===== config.mk =====
export PLATFORM = asap7
export DESIGN_NAME = uart_tx_fsm
export DESIGN_NICKNAME = d
export VERILOG_FILES = /design/src/rtl/uart_tx_pkg.sv /design/src/rtl/uart_bit_cnt.sv /design/src/rtl/uart_tx_fsm.sv
export SDC_FILE = /design/constraint.sdc
export NUM_CORES = 1
export LEC_CHECK = 0
export ABC_AREA = 1
export BUFFER_PORTS_ARGS = -buffer_cell BUFx2_ASAP7_75t_R
export CAP_MARGIN = 5
export CORE_MARGIN = 1
export CORE_UTILIZATION = 35
export CORNER = TC
export DETAILED_ROUTE_END_ITERATION = 10
export PLACE_DENSITY = 0.68
export SYNTH_ARGS = -nofsm -noshare
export SYNTH_HDL_FRONTEND = slang
export SYNTH_SLANG_ARGS = --single-unit

===== constraint.sdc =====
# times in ps, capacitances in fF
create_clock -name CLK -period 551 [get_ports CLK]
set_input_delay 0 -clock CLK [delete_from_list [all_inputs] [get_ports CLK]]
set_output_delay 0 -clock CLK [all_outputs]
set_load 5 [all_outputs]

===== src/rtl/uart_tx_pkg.sv =====
// Shared types, constants and helpers for the UART transmit frame sequencer.
package uart_tx_pkg;

    typedef enum logic [2:0] {
        IDLE   = 3'd0,
        START  = 3'd1,
        DATA   = 3'd2,
        PARITY = 3'd3,
        STOP   = 3'd4
    } state_t;

    // Line mux select codes: what the output bit mux puts on the TX line.
    localparam logic [1:0] MUX_START = 2'd0;  // start bit, constant 0
    localparam logic [1:0] MUX_DATA  = 2'd1;  // current serializer bit
    localparam logic [1:0] MUX_PAR   = 2'd2;  // parity bit
    localparam logic [1:0] MUX_IDLE  = 2'd3;  // idle / stop, constant 1

    // Counter width for a count of w values, never narrower than one bit.
    function automatic int cnt_width(input int w);
        return ($clog2(w) < 1) ? 1 : $clog2(w);
    endfunction

    // Line mux select that belongs to each state.
    function automatic logic [1:0] mux_for(input state_t s);
        case (s)
            START:   return MUX_START;
            DATA:    return MUX_DATA;
            PARITY:  return MUX_PAR;
            default: return MUX_IDLE;
        endcase
    endfunction

endpackage


===== src/rtl/uart_bit_cnt.sv =====
// Saturating up-counter with synchronous clear, enable and terminal-count flag.
// Counts 0..MAX-1 and holds at MAX-1 so it can never wrap mid-frame.
module uart_bit_cnt #(
    parameter int WIDTH = 3,
    parameter int MAX   = 8
) (
    input  logic             clk,
    input  logic             rst,
    input  logic             clr,
    input  logic             en,
    output logic [WIDTH-1:0] cnt,
    output logic             tc
);

    localparam logic [WIDTH-1:0] LAST = WIDTH'(MAX - 1);

    assign tc = (cnt == LAST);

    // Count register: reset/clear to zero, otherwise advance until the last value.
    always_ff @(posedge clk) begin
        // NOTE: registers take non-blocking assignments so every flop samples pre-edge values.
        if (rst || clr) begin
            cnt <= '0;
        end else if (en && !tc) begin
            cnt <= cnt + 1'b1;
        end
    end

endmodule


===== src/rtl/uart_tx_fsm.sv =====
// UART transmit frame sequencer: START, DATA, optional PARITY, STOP.
// Latches the frame configuration on acceptance and drives the serializer
// enable/index, the line mux select and the BUSY gate for the datapath.
module uart_tx_fsm
    import uart_tx_pkg::*;
#(
    parameter int IN_DATA_WIDTH = 8,
    parameter int STOP_BITS     = 1
) (
    input  logic                                    CLK,
    input  logic                                    RST,
    input  logic                                    Data_Valid,
    input  logic                                    PAR_EN,
    input  logic                                    PAR_TYP,
    output logic                                    Load,
    output logic                                    BUSY,
    output logic                                    Ser_En,
    output logic [cnt_width(IN_DATA_WIDTH)-1:0]     Ser_Idx,
    output logic [1:0]                              Mux_Sel,
    output logic                                    Par_En_L,
    output logic                                    Par_Typ_L
);

    localparam int IDX_W  = cnt_width(IN_DATA_WIDTH);
    localparam int STOP_W = cnt_width(STOP_BITS);

    state_t             state;
    state_t             state_next;
    logic [IDX_W-1:0]   data_cnt;
    logic               data_tc;
    logic [STOP_W-1:0]  stop_cnt;
    logic               stop_tc;

    // Requests are only taken in IDLE; anything arriving while busy is dropped.
    assign Load = Data_Valid && (state == IDLE);

    // Data-bit counter: cleared in START, advances once per DATA cycle.
    uart_bit_cnt #(
        .WIDTH (IDX_W),
        .MAX   (IN_DATA_WIDTH)
    ) u_data_cnt (
        .clk (CLK),
        .rst (RST),
        .clr (state == START),
        .en  (state == DATA),
        .cnt (data_cnt),
        .tc  (data_tc)
    );

    // Stop-bit counter: cleared on the last data bit, advances in STOP.
    uart_bit_cnt #(
        .WIDTH (STOP_W),
        .MAX   (STOP_BITS)
    ) u_stop_cnt (
        .clk (CLK),
        .rst (RST),
        .clr ((state == DATA) && data_tc),
        .en  (state == STOP),
        .cnt (stop_cnt),
        .tc  (stop_tc)
    );

    // Next-state decode; illegal encodings fall back to IDLE.
    always_comb begin
        // NOTE: default first so no path leaves state_next unassigned and infers a latch.
        state_next = state;
        case (state)
            IDLE:    if (Data_Valid) state_next = START;
            START:   state_next = DATA;
            DATA:    if (data_tc) state_next = Par_En_L ? PARITY : STOP;
            PARITY:  state_next = STOP;
            STOP:    if (stop_tc) state_next = IDLE;
            default: state_next = IDLE;
        endcase
    end

    // State register, frame configuration latch and registered Moore outputs.
    always_ff @(posedge CLK) begin
        if (RST) begin
            state     <= IDLE;
            Par_En_L  <= 1'b0;
            Par_Typ_L <= 1'b0;
            BUSY      <= 1'b0;
            Ser_En    <= 1'b0;
            Mux_Sel   <= MUX_IDLE;
        end else begin
            state   <= state_next;
            BUSY    <= (state_next != IDLE);
            Ser_En  <= (state_next == DATA);
            Mux_Sel <= mux_for(state_next);
            if (Load) begin
                Par_En_L  <= PAR_EN;
                Par_Typ_L <= PAR_TYP;
            end
        end
    end

    // Index only meaningful while shifting; held at zero otherwise.
    assign Ser_Idx = Ser_En ? data_cnt : '0;

endmodule

Word-level counts from Yosys, hierarchy flattened. Index checks and enable logic that the tools add are counted.

Add/subtract/negate cells: 2. Equal/unequal tests: 8. Multiplexer cells: 7. Reduce and logical (&&, ||, !) cells: 9.

Operators by type and width (count): $mux 3 (5); $pmux 3 s5 (1); $eq 3x2->1 const B (4); $eq 3x1->1 const B (2); $eq 3x3->1 const B (2); $pmux 2 s3 (1); $logic_and 1x1->1 (4); $add 3x1->3 const B (1); $logic_not 3->1 (1); $reduce_bool 3->1 (1); $logic_or 1x1->1 (2); $add 1x1->1 const B (1); $logic_not 1->1 (1).

Register bits after elaboration: 13. Input port bits: 5. Output and inout bits: 10. Logic and storage cells: 34.

Logic depth before layout (Yosys ltp). Gate-level depths: netlist of the first run.

Depth in word-level cells: 5. Gate-level depth with buffers: 6. Mapped depth without buffers: 6.

Hierarchy. Synthesis of the first run repeated with hierarchy kept, for this count alone.

Cell total of the unflattened synthesis: 88. Area total of the unflattened synthesis: 11.168 sq um.

By module, submodules not included: uart_tx_fsm (instances 1, cells an instance 62, area each 7.654 sq um, sequential area each 2.624 sq um); uart_bit_cnt (u_data_cnt) (instances 1, cells an instance 21, area each 2.858 sq um, sequential area each 0.875 sq um); uart_bit_cnt (u_stop_cnt) (instances 1, cells an instance 5, area each 0.656 sq um, sequential area each 0.292 sq um).

Worst setup path after synthesis of the first run. No wires, ideal clock.

Path type: reg-to-reg. Start: register state[1]. End: register u_data_cnt.cnt[1]. Library setup time: 17.6 ps. Data arrival time: 174.1 ps. Data required time: 533.4 ps. Slack: 359.4 ps. Stages on the path, launching flop included: 6. Path buffers: 0. Clock period less this slack: 191.6 ps. Cells stage by stage: DFFHQNx1 > INVx1 > NAND3x1 > NOR2x1 > NAND2x1 > OA21x2.

Cells in the longest elaborated chain, start to end: 2. Elaborated cells between the ends (all ways): 4. Those cells by class: eq/ne: 2; reduce/logical: 2.

RTL lines: start: declaration (line uart_tx_fsm.sv:27) `state_t state;`; start signal: assignment (line uart_tx_fsm.sv:87) `state <= state_next;`; $eq 3x2->1 or $eq 3x1->1 (tied branches) (line uart_tx_fsm.sv:45, uart_tx_fsm.sv:44); $logic_and 1x1->1 or $logic_or 1x1->1 (tied branches) (line uart_bit_cnt.sv:24, uart_bit_cnt.sv:22); end signal: assignment (line uart_bit_cnt.sv:25) `cnt <= cnt + 1'b1;`; end: declaration (line uart_bit_cnt.sv:11) `output logic [WIDTH-1:0] cnt,`.

Several ways; a longest one is shown, not always the timed one. A chain may end at the register's enable or synchronous reset.

Worst setup path after layout of the first run.
Start: register state[0]. End: output Load.

Cells in the longest elaborated chain, start to end: 2.

RTL lines: $logic_not 3->1 (line uart_tx_fsm.sv:35) `assign Load = Data_Valid && (state == IDLE);`; $logic_and 1x1->1 (line uart_tx_fsm.sv:35); end: declaration (line uart_tx_fsm.sv:15) `output logic Load,`.

Every way passes these cells.

==> out/qor.yml, run 1 <==
globalplace.congestion: 0.4755
cts_setup_buffers: 0
syn-instance-count: 72
ios: 15
period_share_pct: 40.63
r2r.worst_path.cells: 6
diodes: 0
tns_ps: 0
skew_ps: 2.509
dr_total_vias: 619
nets: 108
clk_path_buf_depth: 2
dieArea_um2: 51.54
drive_above_1_share_pct: 45.10
drcViolationCount: 0
required_ps: 551
coreArea_um2: 24.93
synthXorXnorAreaFrac_pct: 1.708
synth-seq-area-share_pct: 40.37
hp-start: "RST"
grt_use_m4_pct: 2.787
busiest_layer: "M3"
fin_crit_ps: 223.9
viasPerCell: 4.486
drt_wl_total_um: 139
yosys.cell_types.count: 23
async_reset_ff_share_pct: 0
synth_simple_gate_area_share_pct: 31.21
slew_violations: 0
synth_compound_gate_area_share_pct: 16.15
initial_utilization_pct: 37.66
p_per_area_nw_per_um2: 5000
rsz0062_at_grt: "false"
grt-ovfl-total: 0
cts_tree: "built"
ant_nets: 0
arrival_ps: 224
cts_htree_levels: 1
drt-pass1-iter-count: 2
path_class: "flip-flop to output port"
r2r-start: "state[2]$_SDFF_PP0_"
routedWlPerCell_um: 1.007
synth_comb_area_leader: "simple AND/OR/NAND/NOR gates"
max_slew_margin_pct: 79.42
cts-resized-gates: 0
yosysWarningCount: 1
grt_pass1_vias: 649
syn-num-nets: 77
area_delta_synth_final_pct: 34.47
holdWs_ps: 10.96
hold_depth: 4
cpMaxStageDelayCell: "DFFHQNx1"
synth_ff_type: "DFFHQNx1"
insertion_delay_ps: 41
postCtsHoldBufs: 12
grtUsageTotal_pct: 4.015
drt_iter0_drc: 17
reg2reg_slack_ps: 339
yosys.area.top_type: "DFFHQNx1"
crit_fanout: 7
synth_area_leaders: "DFFHQNx1 40%, NOR2x1 9.3%, INVx1 7.0%, NOR3x2 6.2%, OAI21x1 6.2%"
cp_cell_sequence: "AND3x1 > NAND2x2 > INVx1 > BUFx2"
syn_area_per_cell_um2: 0.1304
hold_class: "input pin to flip-flop"
synth.most_common_cell: "INVx1"
synth_area_um2: 9.390
cts.sinks: 13
root_buffer: "BUFx2"
fillers: 135
die_h_um: 7.179
dp_hpwl_um: 113.8
port_buffers: 14
setup_viol: 0
vdd_drop_max_v: 0.001352
p_leak_nw: 10.14
cpPeakStageDelay_ps: 76
drv_cap: 0
grt_util_m3_pct: 8.176
cts-buffers-inserted: 3
synth_fa_ha_area_share_pct: 0
ys_top_cells_by_count: "15 x INVx1, 13 x DFFHQNx1, 10 x NOR2x1, 5 x OAI21x1, 4 x AOI21x1"
grt_first_pass_wirelength_um: 262
m2_usage_pct: 7.396
cts.clk_slew.worst_paths_ps: 24
synth_top_area_share_pct: 40.37
hold_violations: 0
grt_max_degree: 8
die_w_um: 7.179
worstSetupStartpointType: "flip-flop"
ys_ff_latch: 13
max_freq_mhz: 4467
whs_endpoint: "Ser_En$_SDFF_PP0_"
rr_endpoint: "Par_Typ_L$_SDFFE_PP0P_"
status: "finished, final reports clean"
num_rows: 18
end_kind: "output port"
tightest_slew_ps: 65.87
layer usage:
| metal | routed length [um] | vias to the layer above |
|---|---|---|
| M7 | 0 | - |
| M6 | 0 | 0 |
| M5 | 3 | 0 |
| M4 | 14 | 5 |
| M3 | 70 | 18 |
| M2 | 51 | 320 |
| M1 | - | 276 |
metrics by stage:
| stage | setup slack, ps | cells | area (um^2) | util (%) | power [mW] |
|---|---|---|---|---|---|
| after floorplan | 359.4 | 72 | 9.390 | - | 0.04323 |
| after global placement | 351.5 | 122 | 11.46 | 45.96 | 0.04624 |
| after detailed placement | 345.1 | 122 | 11.46 | 45.96 | 0.04636 |
| after CTS | 326.9 | 138 | 12.63 | 50.64 | 0.06341 |
| after global routing | 317.9 | 138 | 12.63 | 50.64 | 0.06488 |
| final | 327.1 | 138 | 12.63 | 50.64 | 0.06314 |
power by group:
part           switching, mW  leakage, nW  internal (mW)
Clock                0.00881        0.273        0.00737
Combinational        0.00854         6.97        0.00614
Sequential           0.00208         2.90         0.0302
worst max-delay path: cells and delay by family (launching register included):
| family | cells | cell delay (ps) |
|---|---|---|
| buffers and inverters | 2 | 41 |
| DFF | 1 | 76 |
| and+or+nand+nor | 2 | 64 |
cells by family after synthesis:
family	Yosys count
AOI/OAI and AO/OA	13
xor gates and xnor gates	1
buffers and inverters	20
DFF	13
and+or+nand+nor	25
placed cells by master (no fill, tap or decap):
master / count
AND3x1: 3
DFFHQNx1: 13
NAND3x1: 1
AND4x1: 1
INVx4: 1
NOR2x2: 1
AOI21x1: 4
INVx2: 3
BUFx2: 30
NAND2x2: 2
XOR2x2: 1
INVx1: 15
AO21x1: 1
AO21x2: 1
NOR2x1: 10
AOI211x1: 1
AND3x2: 1
INVx3: 1
AND2x4: 1
OA21x2: 1
NAND2x1: 2
NOR3x2: 2
OAI21x1: 5
OR2x2: 1
worst max-delay path by stage:
stage,cells past startpoint,from,endpoint
floorplan,5,state[1]$_SDFF_PP0_,u_data_cnt.cnt[1]$_SDFFE_PP0P_
global route,4,state[1]$_SDFF_PP0_,Load
detailed placement,5,state[1]$_SDFF_PP0_,u_data_cnt.cnt[1]$_SDFFE_PP0P_
finish,4,state[0]$_SDFF_PP0_,Load
CTS,4,state[1]$_SDFF_PP0_,Load
global placement,5,state[1]$_SDFF_PP0_,u_data_cnt.cnt[1]$_SDFFE_PP0P_
area by class of cell:
class / instances / area [um^2] / share of cell area [%]
well taps: 36 / 1.050 / 8.314
flip-flops and latches: 13 / 3.791 / 30.02
inverters: 20 / 0.9914 / 7.852
clock buffers: 4 / 0.2916 / 2.309
repair buffers: 26 / 1.895 / 15.01
multi-input cells: 39 / 4.607 / 36.49
state kept, by name, summed over array words and instances, names as in the netlist:
| signal | flops |
|---|---|
| u_stop_cnt.cnt | 1 |
| Mux_Sel | 2 |
| u_data_cnt.cnt | 3 |
| Par_En_L | 1 |
| state | 3 |
| BUSY | 1 |
| Ser_En | 1 |
| Par_Typ_L | 1 |
Power figures use the tool's default switching activity.
==> run 2, diff against run 1 <==
==> constraint.sdc (replaced) <==
# times in ps, capacitances in fF
create_clock -name CLK -period 230 [get_ports CLK]
set_input_delay 0 -clock CLK [delete_from_list [all_inputs] [get_ports CLK]]
set_output_delay 0 -clock CLK [all_outputs]
set_load 5 [all_outputs]
==> run 2 against run 1 <==
Net effect:
- die area unchanged
- register-to-register slack worse by 320 ps
- combinational power up 140%
- global-route usage up 0.14 points
- clock-buffer cell count unchanged
- final cell count unchanged
- sequential cell count unchanged
- wire length up 6.5%
- sequential share of layout area up 0.16 points
- worst hold slack worse by 2.2 ps
- via count up 0.32%
- clock skew up 0.15 ps
- critical endpoint unchanged
==> out/qor.yml, run 2 (synthesized netlist as in run 1, its figures left out) <==
instances_no_fill: 138  # unchanged
largest_registers: "state x3, u_data_cnt.cnt x3, Mux_Sel x2"  # unchanged
path_class: "flip-flop to output port"  # unchanged
dp_hpwl_um: 114.4  # was 113.8 um
grt_max_degree: 8  # unchanged
cpMaxStageDelayCell: "DFFHQNx1"  # unchanged
skew_ps: 2.664  # was 2.509 ps
crit_fanout: 7  # unchanged
cts.clk_slew.worst_paths_ps: 24  # about the same
rr_endpoint: "Par_Typ_L$_SDFFE_PP0P_"  # unchanged
cts_setup_buffers: 0  # unchanged
clk_path_buf_depth: 2  # unchanged
slew_violations: 0  # unchanged
viasPerCell: 4.500  # was 4.486
cts-buffers-inserted: 3  # unchanged
drive_above_1_share_pct: 47.06  # was 45.10%
tns_ps: 0  # unchanged
drcViolationCount: 0  # unchanged
worstSetupEndpoint: "Load"  # unchanged
drv_cap: 0  # unchanged
port_buffers: 14  # unchanged
grt_first_pass_wirelength_um: 257  # was 262 um
end_kind: "output port"  # unchanged
die_h_um: 7.179  # unchanged
nets: 108  # unchanged
grt-ovfl-total: 0  # unchanged
final_common_cell: "BUFx2"  # unchanged
globalplace.congestion: 0.4753  # was 0.4755
routedWlPerCell_um: 1.072  # was 1.007 um
initial_utilization_pct: 37.66  # unchanged
holdWs_ps: 8.721  # was 10.96 ps
period_share_pct: 95.86
fin_crit_ps: 220.5
coreArea_um2: 24.93  # unchanged
insertion_delay_ps: 42  # was 41 ps
rsz0062_at_grt: "false"  # unchanged
worstSetupStartpointType: "flip-flop"  # unchanged
arrival_ps: 220  # was 224 ps
cts_tree: "built"  # unchanged
cp_cell_sequence: "AND3x1 > NAND2x2 > INVx1 > BUFx2"  # unchanged
grt_pass1_vias: 672  # was 649
layout_common_cells: "30 x BUFx2, 15 x INVx1, 11 x DFFHQNx1"  # was 30 x BUFx2, 15 x INVx1, 13 x DFFHQNx1
cp-startpoint: "state[2]$_SDFF_PP0_"  # was state[0]$_SDFF_PP0_
grtUsageTotal_pct: 4.158  # was 4.015%
ant_nets: 0  # unchanged
r2r-start: "state[2]$_SDFF_PP0_"  # unchanged
dieArea_um2: 51.54  # unchanged
diodes: 0  # unchanged
cpPeakStageDelay_ps: 76  # about the same
post_dp_cell_area_um2: 11.46  # unchanged
die_w_um: 7.179  # unchanged
hold_violations: 0  # unchanged
drt_wl_total_um: 148  # was 139 um
cts.sinks: 13  # unchanged
area_delta_synth_final_pct: 34.78  # was 34.47%
status: "finished, final reports clean"  # unchanged
hold_class: "input pin to flip-flop"  # unchanged
p_per_area_nw_per_um2: 12000  # was 5000 nW/um^2
ios: 15  # unchanged
num_rows: 18  # unchanged
required_ps: 230  # was 551 ps
fin_util_pct: 50.76  # was 50.64%
r2r.worst_path.cells: 6  # unchanged
vdd_drop_max_v: 0.004056  # was 0.001352 V
drt-pass1-iter-count: 2  # unchanged
max_freq_mhz: 4536
root_buffer: "BUFx2"  # unchanged
tightest_slew_ps: 63.18  # was 65.87 ps
place_inst: 122  # unchanged
dr_total_vias: 621  # was 619
drt_iter0_drc: 3  # was 17
p_leak_nw: 10.25  # was 10.14 nW
max_slew_margin_pct: 80.26  # was 79.42%
setup_viol: 0  # unchanged
cts_htree_levels: 1  # unchanged
reg2reg_slack_ps: 19  # was 339 ps
final_cell_area_um2: 12.66  # was 12.63 um^2
[run 2: cell types whose count changed in the layout (fill, tap and decap cells not counted)]
| cell | previous run | this run |
|---|---|---|
| DFFHQNx1 | 13 | 11 |
| DFFHQNx2 | 0 | 2 |
[run 2: area by class of cell]
cell class                      count  area [um^2]
Sequential cell                    13        3.820
Clock buffer                        4       0.2916
Tap cell                           36        1.050
Multi-Input combinational cell     39        4.607
Fill cell                         151        12.28
Inverter                           20       0.9914
Timing Repair Buffer               26        1.895
[run 2: worst min-delay path by stage]
stage                              to  slack, ps  startpoint  cells past startpoint
detailed placement  Ser_En$_SDFF_PP0_         25         RST                      2
floorplan           Ser_En$_SDFF_PP0_         -3         RST                      1
global placement    Ser_En$_SDFF_PP0_         25         RST                      2
CTS                 Ser_En$_SDFF_PP0_          8         RST                      4
global route        Ser_En$_SDFF_PP0_          8         RST                      4
finish              Ser_En$_SDFF_PP0_          9         RST                      4
[run 2: routing by layer]
layer | up-vias | routed length (um) | GRT usage [%]
M7 | - | 0 | 0
M6 | 0 | 0 | 0
M5 | 0 | 5 | 1.759
M4 | 9 | 15 | 2.951
M3 | 22 | 72 | 8.679
M2 | 314 | 55 | 7.027
M1 | 276 | - | -
[run 2: worst max-delay path: cells and delay by family, from the launching register on]
kind | cells | cell delay, ps
buffers and inverters | 2 | 41
DFF | 1 | 76
and+or+nand+nor | 2 | 60
[run 2: power by group]
group / leakage, nW / internal [mW] / switching [mW]
clock network: 0.273 / 0.0177 / 0.0216
logic: 6.97 / 0.0147 / 0.0205
registers: 3.00 / 0.0725 / 0.00483
total: 10.2 / 0.105 / 0.0470
[run 2: metrics by stage]
| stage | worst slack [ps] | power [mW] |
|---|---|---|
| after floorplan | 38.37 | 0.1036 |
| after global placement | 29.17 | 0.1107 |
| after detailed placement | 27.29 | 0.1110 |
| after CTS | 6.193 | 0.1521 |
| after global routing | 0.4369 | 0.1570 |
| final | 9.532 | 0.1519 |
[run 2: what timing repair did]
item                                    in CTS  in global routing
resized for setup                            0                  2
hold endpoints to repair                     6                  0
hold buffers                                12                  0
endpoints found under the setup margin       0                  1
==> run 3, diff against run 2 <==
--- a/config.mk
+++ b/config.mk
@@ -11,6 +11,7 @@
 export CORE_MARGIN = 1
 export CORE_UTILIZATION = 35
 export CORNER = TC
+export CTS_BUF_LIST = BUFx8_ASAP7_75t_R BUFx16f_ASAP7_75t_R
 export DETAILED_ROUTE_END_ITERATION = 10
 export PLACE_DENSITY = 0.68
 export SYNTH_ARGS = -nofsm -noshare
==> run 3 against run 2 <==
Net effect:
- combinational power decreased by 1%
- first-iteration DRC count unchanged
- power increased by 19%
- die area unchanged
- setup slack got worse by 1.2 ps
==> out/qor.yml, run 3 (synthesized netlist as in run 1, its figures left out) <==
status: "finished, final reports clean"  # unchanged
end_kind: "output port"  # unchanged
drt_wl_total_um: 143  # was 148 um
grt_max_degree: 8  # unchanged
cts_htree_levels: 1  # unchanged
vdd_drop_max_v: 0.007450  # was 0.004056 V
globalplace.congestion: 0.4753  # unchanged
drt-pass1-iter-count: 3  # was 2
final_common_cell: "BUFx2"  # unchanged
cts.sinks: 13  # unchanged
cts-buffers-inserted: 3  # unchanged
ios: 15  # unchanged
period_share_pct: 96.38  # was 95.86%
clk_path_buf_depth: 2  # unchanged
rsz0062_at_grt: "false"  # unchanged
path_class: "flip-flop to output port"  # unchanged
ant_nets: 0  # unchanged
slew_violations: 0  # unchanged
dr_wl_m4_um: 14  # was 15 um
diodes: 0  # unchanged
port_buffers: 14  # unchanged
tns_ps: 0  # unchanged
coreArea_um2: 24.93  # unchanged
largest_registers: "state x3, u_data_cnt.cnt x3, Mux_Sel x2"  # unchanged
grtUsageTotal_pct: 4.001  # was 4.158%
max_freq_mhz: 4511  # was 4536 MHz
skew_ps: 0.9786  # was 2.664 ps
hold_violations: 0  # unchanged
drcViolationCount: 0  # unchanged
max_slew_margin_pct: 80.26  # about the same
drive_above_1_share_pct: 43.56  # was 47.06%
arrival_ps: 222  # was 220 ps
routedWlPerCell_um: 1.044  # was 1.072 um
area_delta_synth_final_pct: 36.64  # was 34.78%
worstSetupStartpointType: "flip-flop"  # unchanged
nets: 107  # was 108
cts.clk_slew.worst_paths_ps: 12  # was 24 ps
cts-resized-gates: 0  # unchanged
initial_utilization_pct: 37.66  # unchanged
die_h_um: 7.179  # unchanged
num_rows: 18  # unchanged
crit_fanout: 7  # unchanged
root_buffer: "BUFx8"  # was BUFx2
fin_crit_ps: 221.7  # was 220.5 ps
dieArea_um2: 51.54  # unchanged
cts_setup_buffers: 0  # unchanged
cts_tree: "built"  # unchanged
grt_first_pass_wirelength_um: 249  # was 257 um
p_per_area_nw_per_um2: 14100  # was 12000 nW/um^2
insertion_delay_ps: 43  # was 42 ps
grt_pass1_vias: 652  # was 672
dr_total_vias: 610  # was 621
setup_viol: 0  # unchanged
drv_cap: 0  # unchanged
required_ps: 230  # about the same
wl_m2_um: 54  # was 55 um
viasPerCell: 4.453  # was 4.500
postCtsHoldBufs: 11  # was 12
grt-ovfl-total: 0  # unchanged
layout_common_cells: "25 x BUFx2, 16 x INVx1, 13 x DFFHQNx1"  # was 30 x BUFx2, 15 x INVx1, 11 x DFFHQNx1
post_dp_cell_area_um2: 11.46  # unchanged
die_w_um: 7.179  # unchanged
m3_length_um: 69  # was 72 um
p_leak_nw: 10.53  # was 10.25 nW
tightest_slew_ps: 63.17  # was 63.18 ps
final_cell_area_um2: 12.83  # was 12.66 um^2
drt_iter0_drc: 3  # unchanged
hold_class: "input pin to flip-flop"  # unchanged
dp_hpwl_um: 114.4  # unchanged
==> run 3: worst paths after layout <==
kind / startpoint / endpoint / slack (ps) / depth (start not counted)
hold / removal: RST / Mux_Sel[1]$_SDFF_PP1_ / 0.7 / 4
setup / recovery: state[0]$_SDFF_PP0_ / Load / 8 / 4
hold reg to reg: u_stop_cnt.cnt$_SDFFE_PP0P_ / u_stop_cnt.cnt$_SDFFE_PP0P_ / 61 / 2
setup reg to reg: state[2]$_SDFF_PP0_ / Par_Typ_L$_SDFFE_PP0P_ / 22 / 6
==> run 3: area by class of cell <==
cell class,instances,area [um^2]
Clock inverter,1,0.04374
Clock buffer,3,0.5249
Timing Repair Buffer,25,1.823
Tap cell,36,1.050
Multi-Input combinational cell,39,4.607
Inverter,20,0.9914
Sequential cell,13,3.791
Fill cell,145,12.10
==> run 3: per-stage QoR <==
stage | setup slack [ps] | utilization [%] | hold WS [ps] | total power [mW] | std cells
floorplan | 38.37 | - | -2.835 | 0.1036 | 72
global placement | 29.17 | 45.96 | 24.88 | 0.1107 | 122
detailed placement | 27.29 | 45.96 | 25.48 | 0.1110 | 122
CTS | 9.174 | 51.46 | 1.080 | 0.1818 | 137
global route | 2.500 | 51.46 | 3.755 | 0.1862 | 137
finish | 8.324 | 51.46 | 0.6769 | 0.1810 | 137
==> run 3: power by group <==
group	internal, mW	switching [mW]	leakage, nW
clock network	0.0450	0.0232	0.742
registers	0.0733	0.00480	2.90
logic	0.0143	0.0204	6.89
total	0.133	0.0484	10.5
==> run 3: layer usage <==
metal	part of all wire (%)	GRT usage [%]
M7	0	0
M6	0	0
M5	2.8	1.508
M4	9.8	2.951
M3	48	8.176
M2	38	7.027
==> run 3: worst max-delay path: stages (launching register included) <==
cell,delay (ps)
DFFHQNx1,72
AND3x1,42
NAND2x2,22
INVx1,13
BUFx2,28
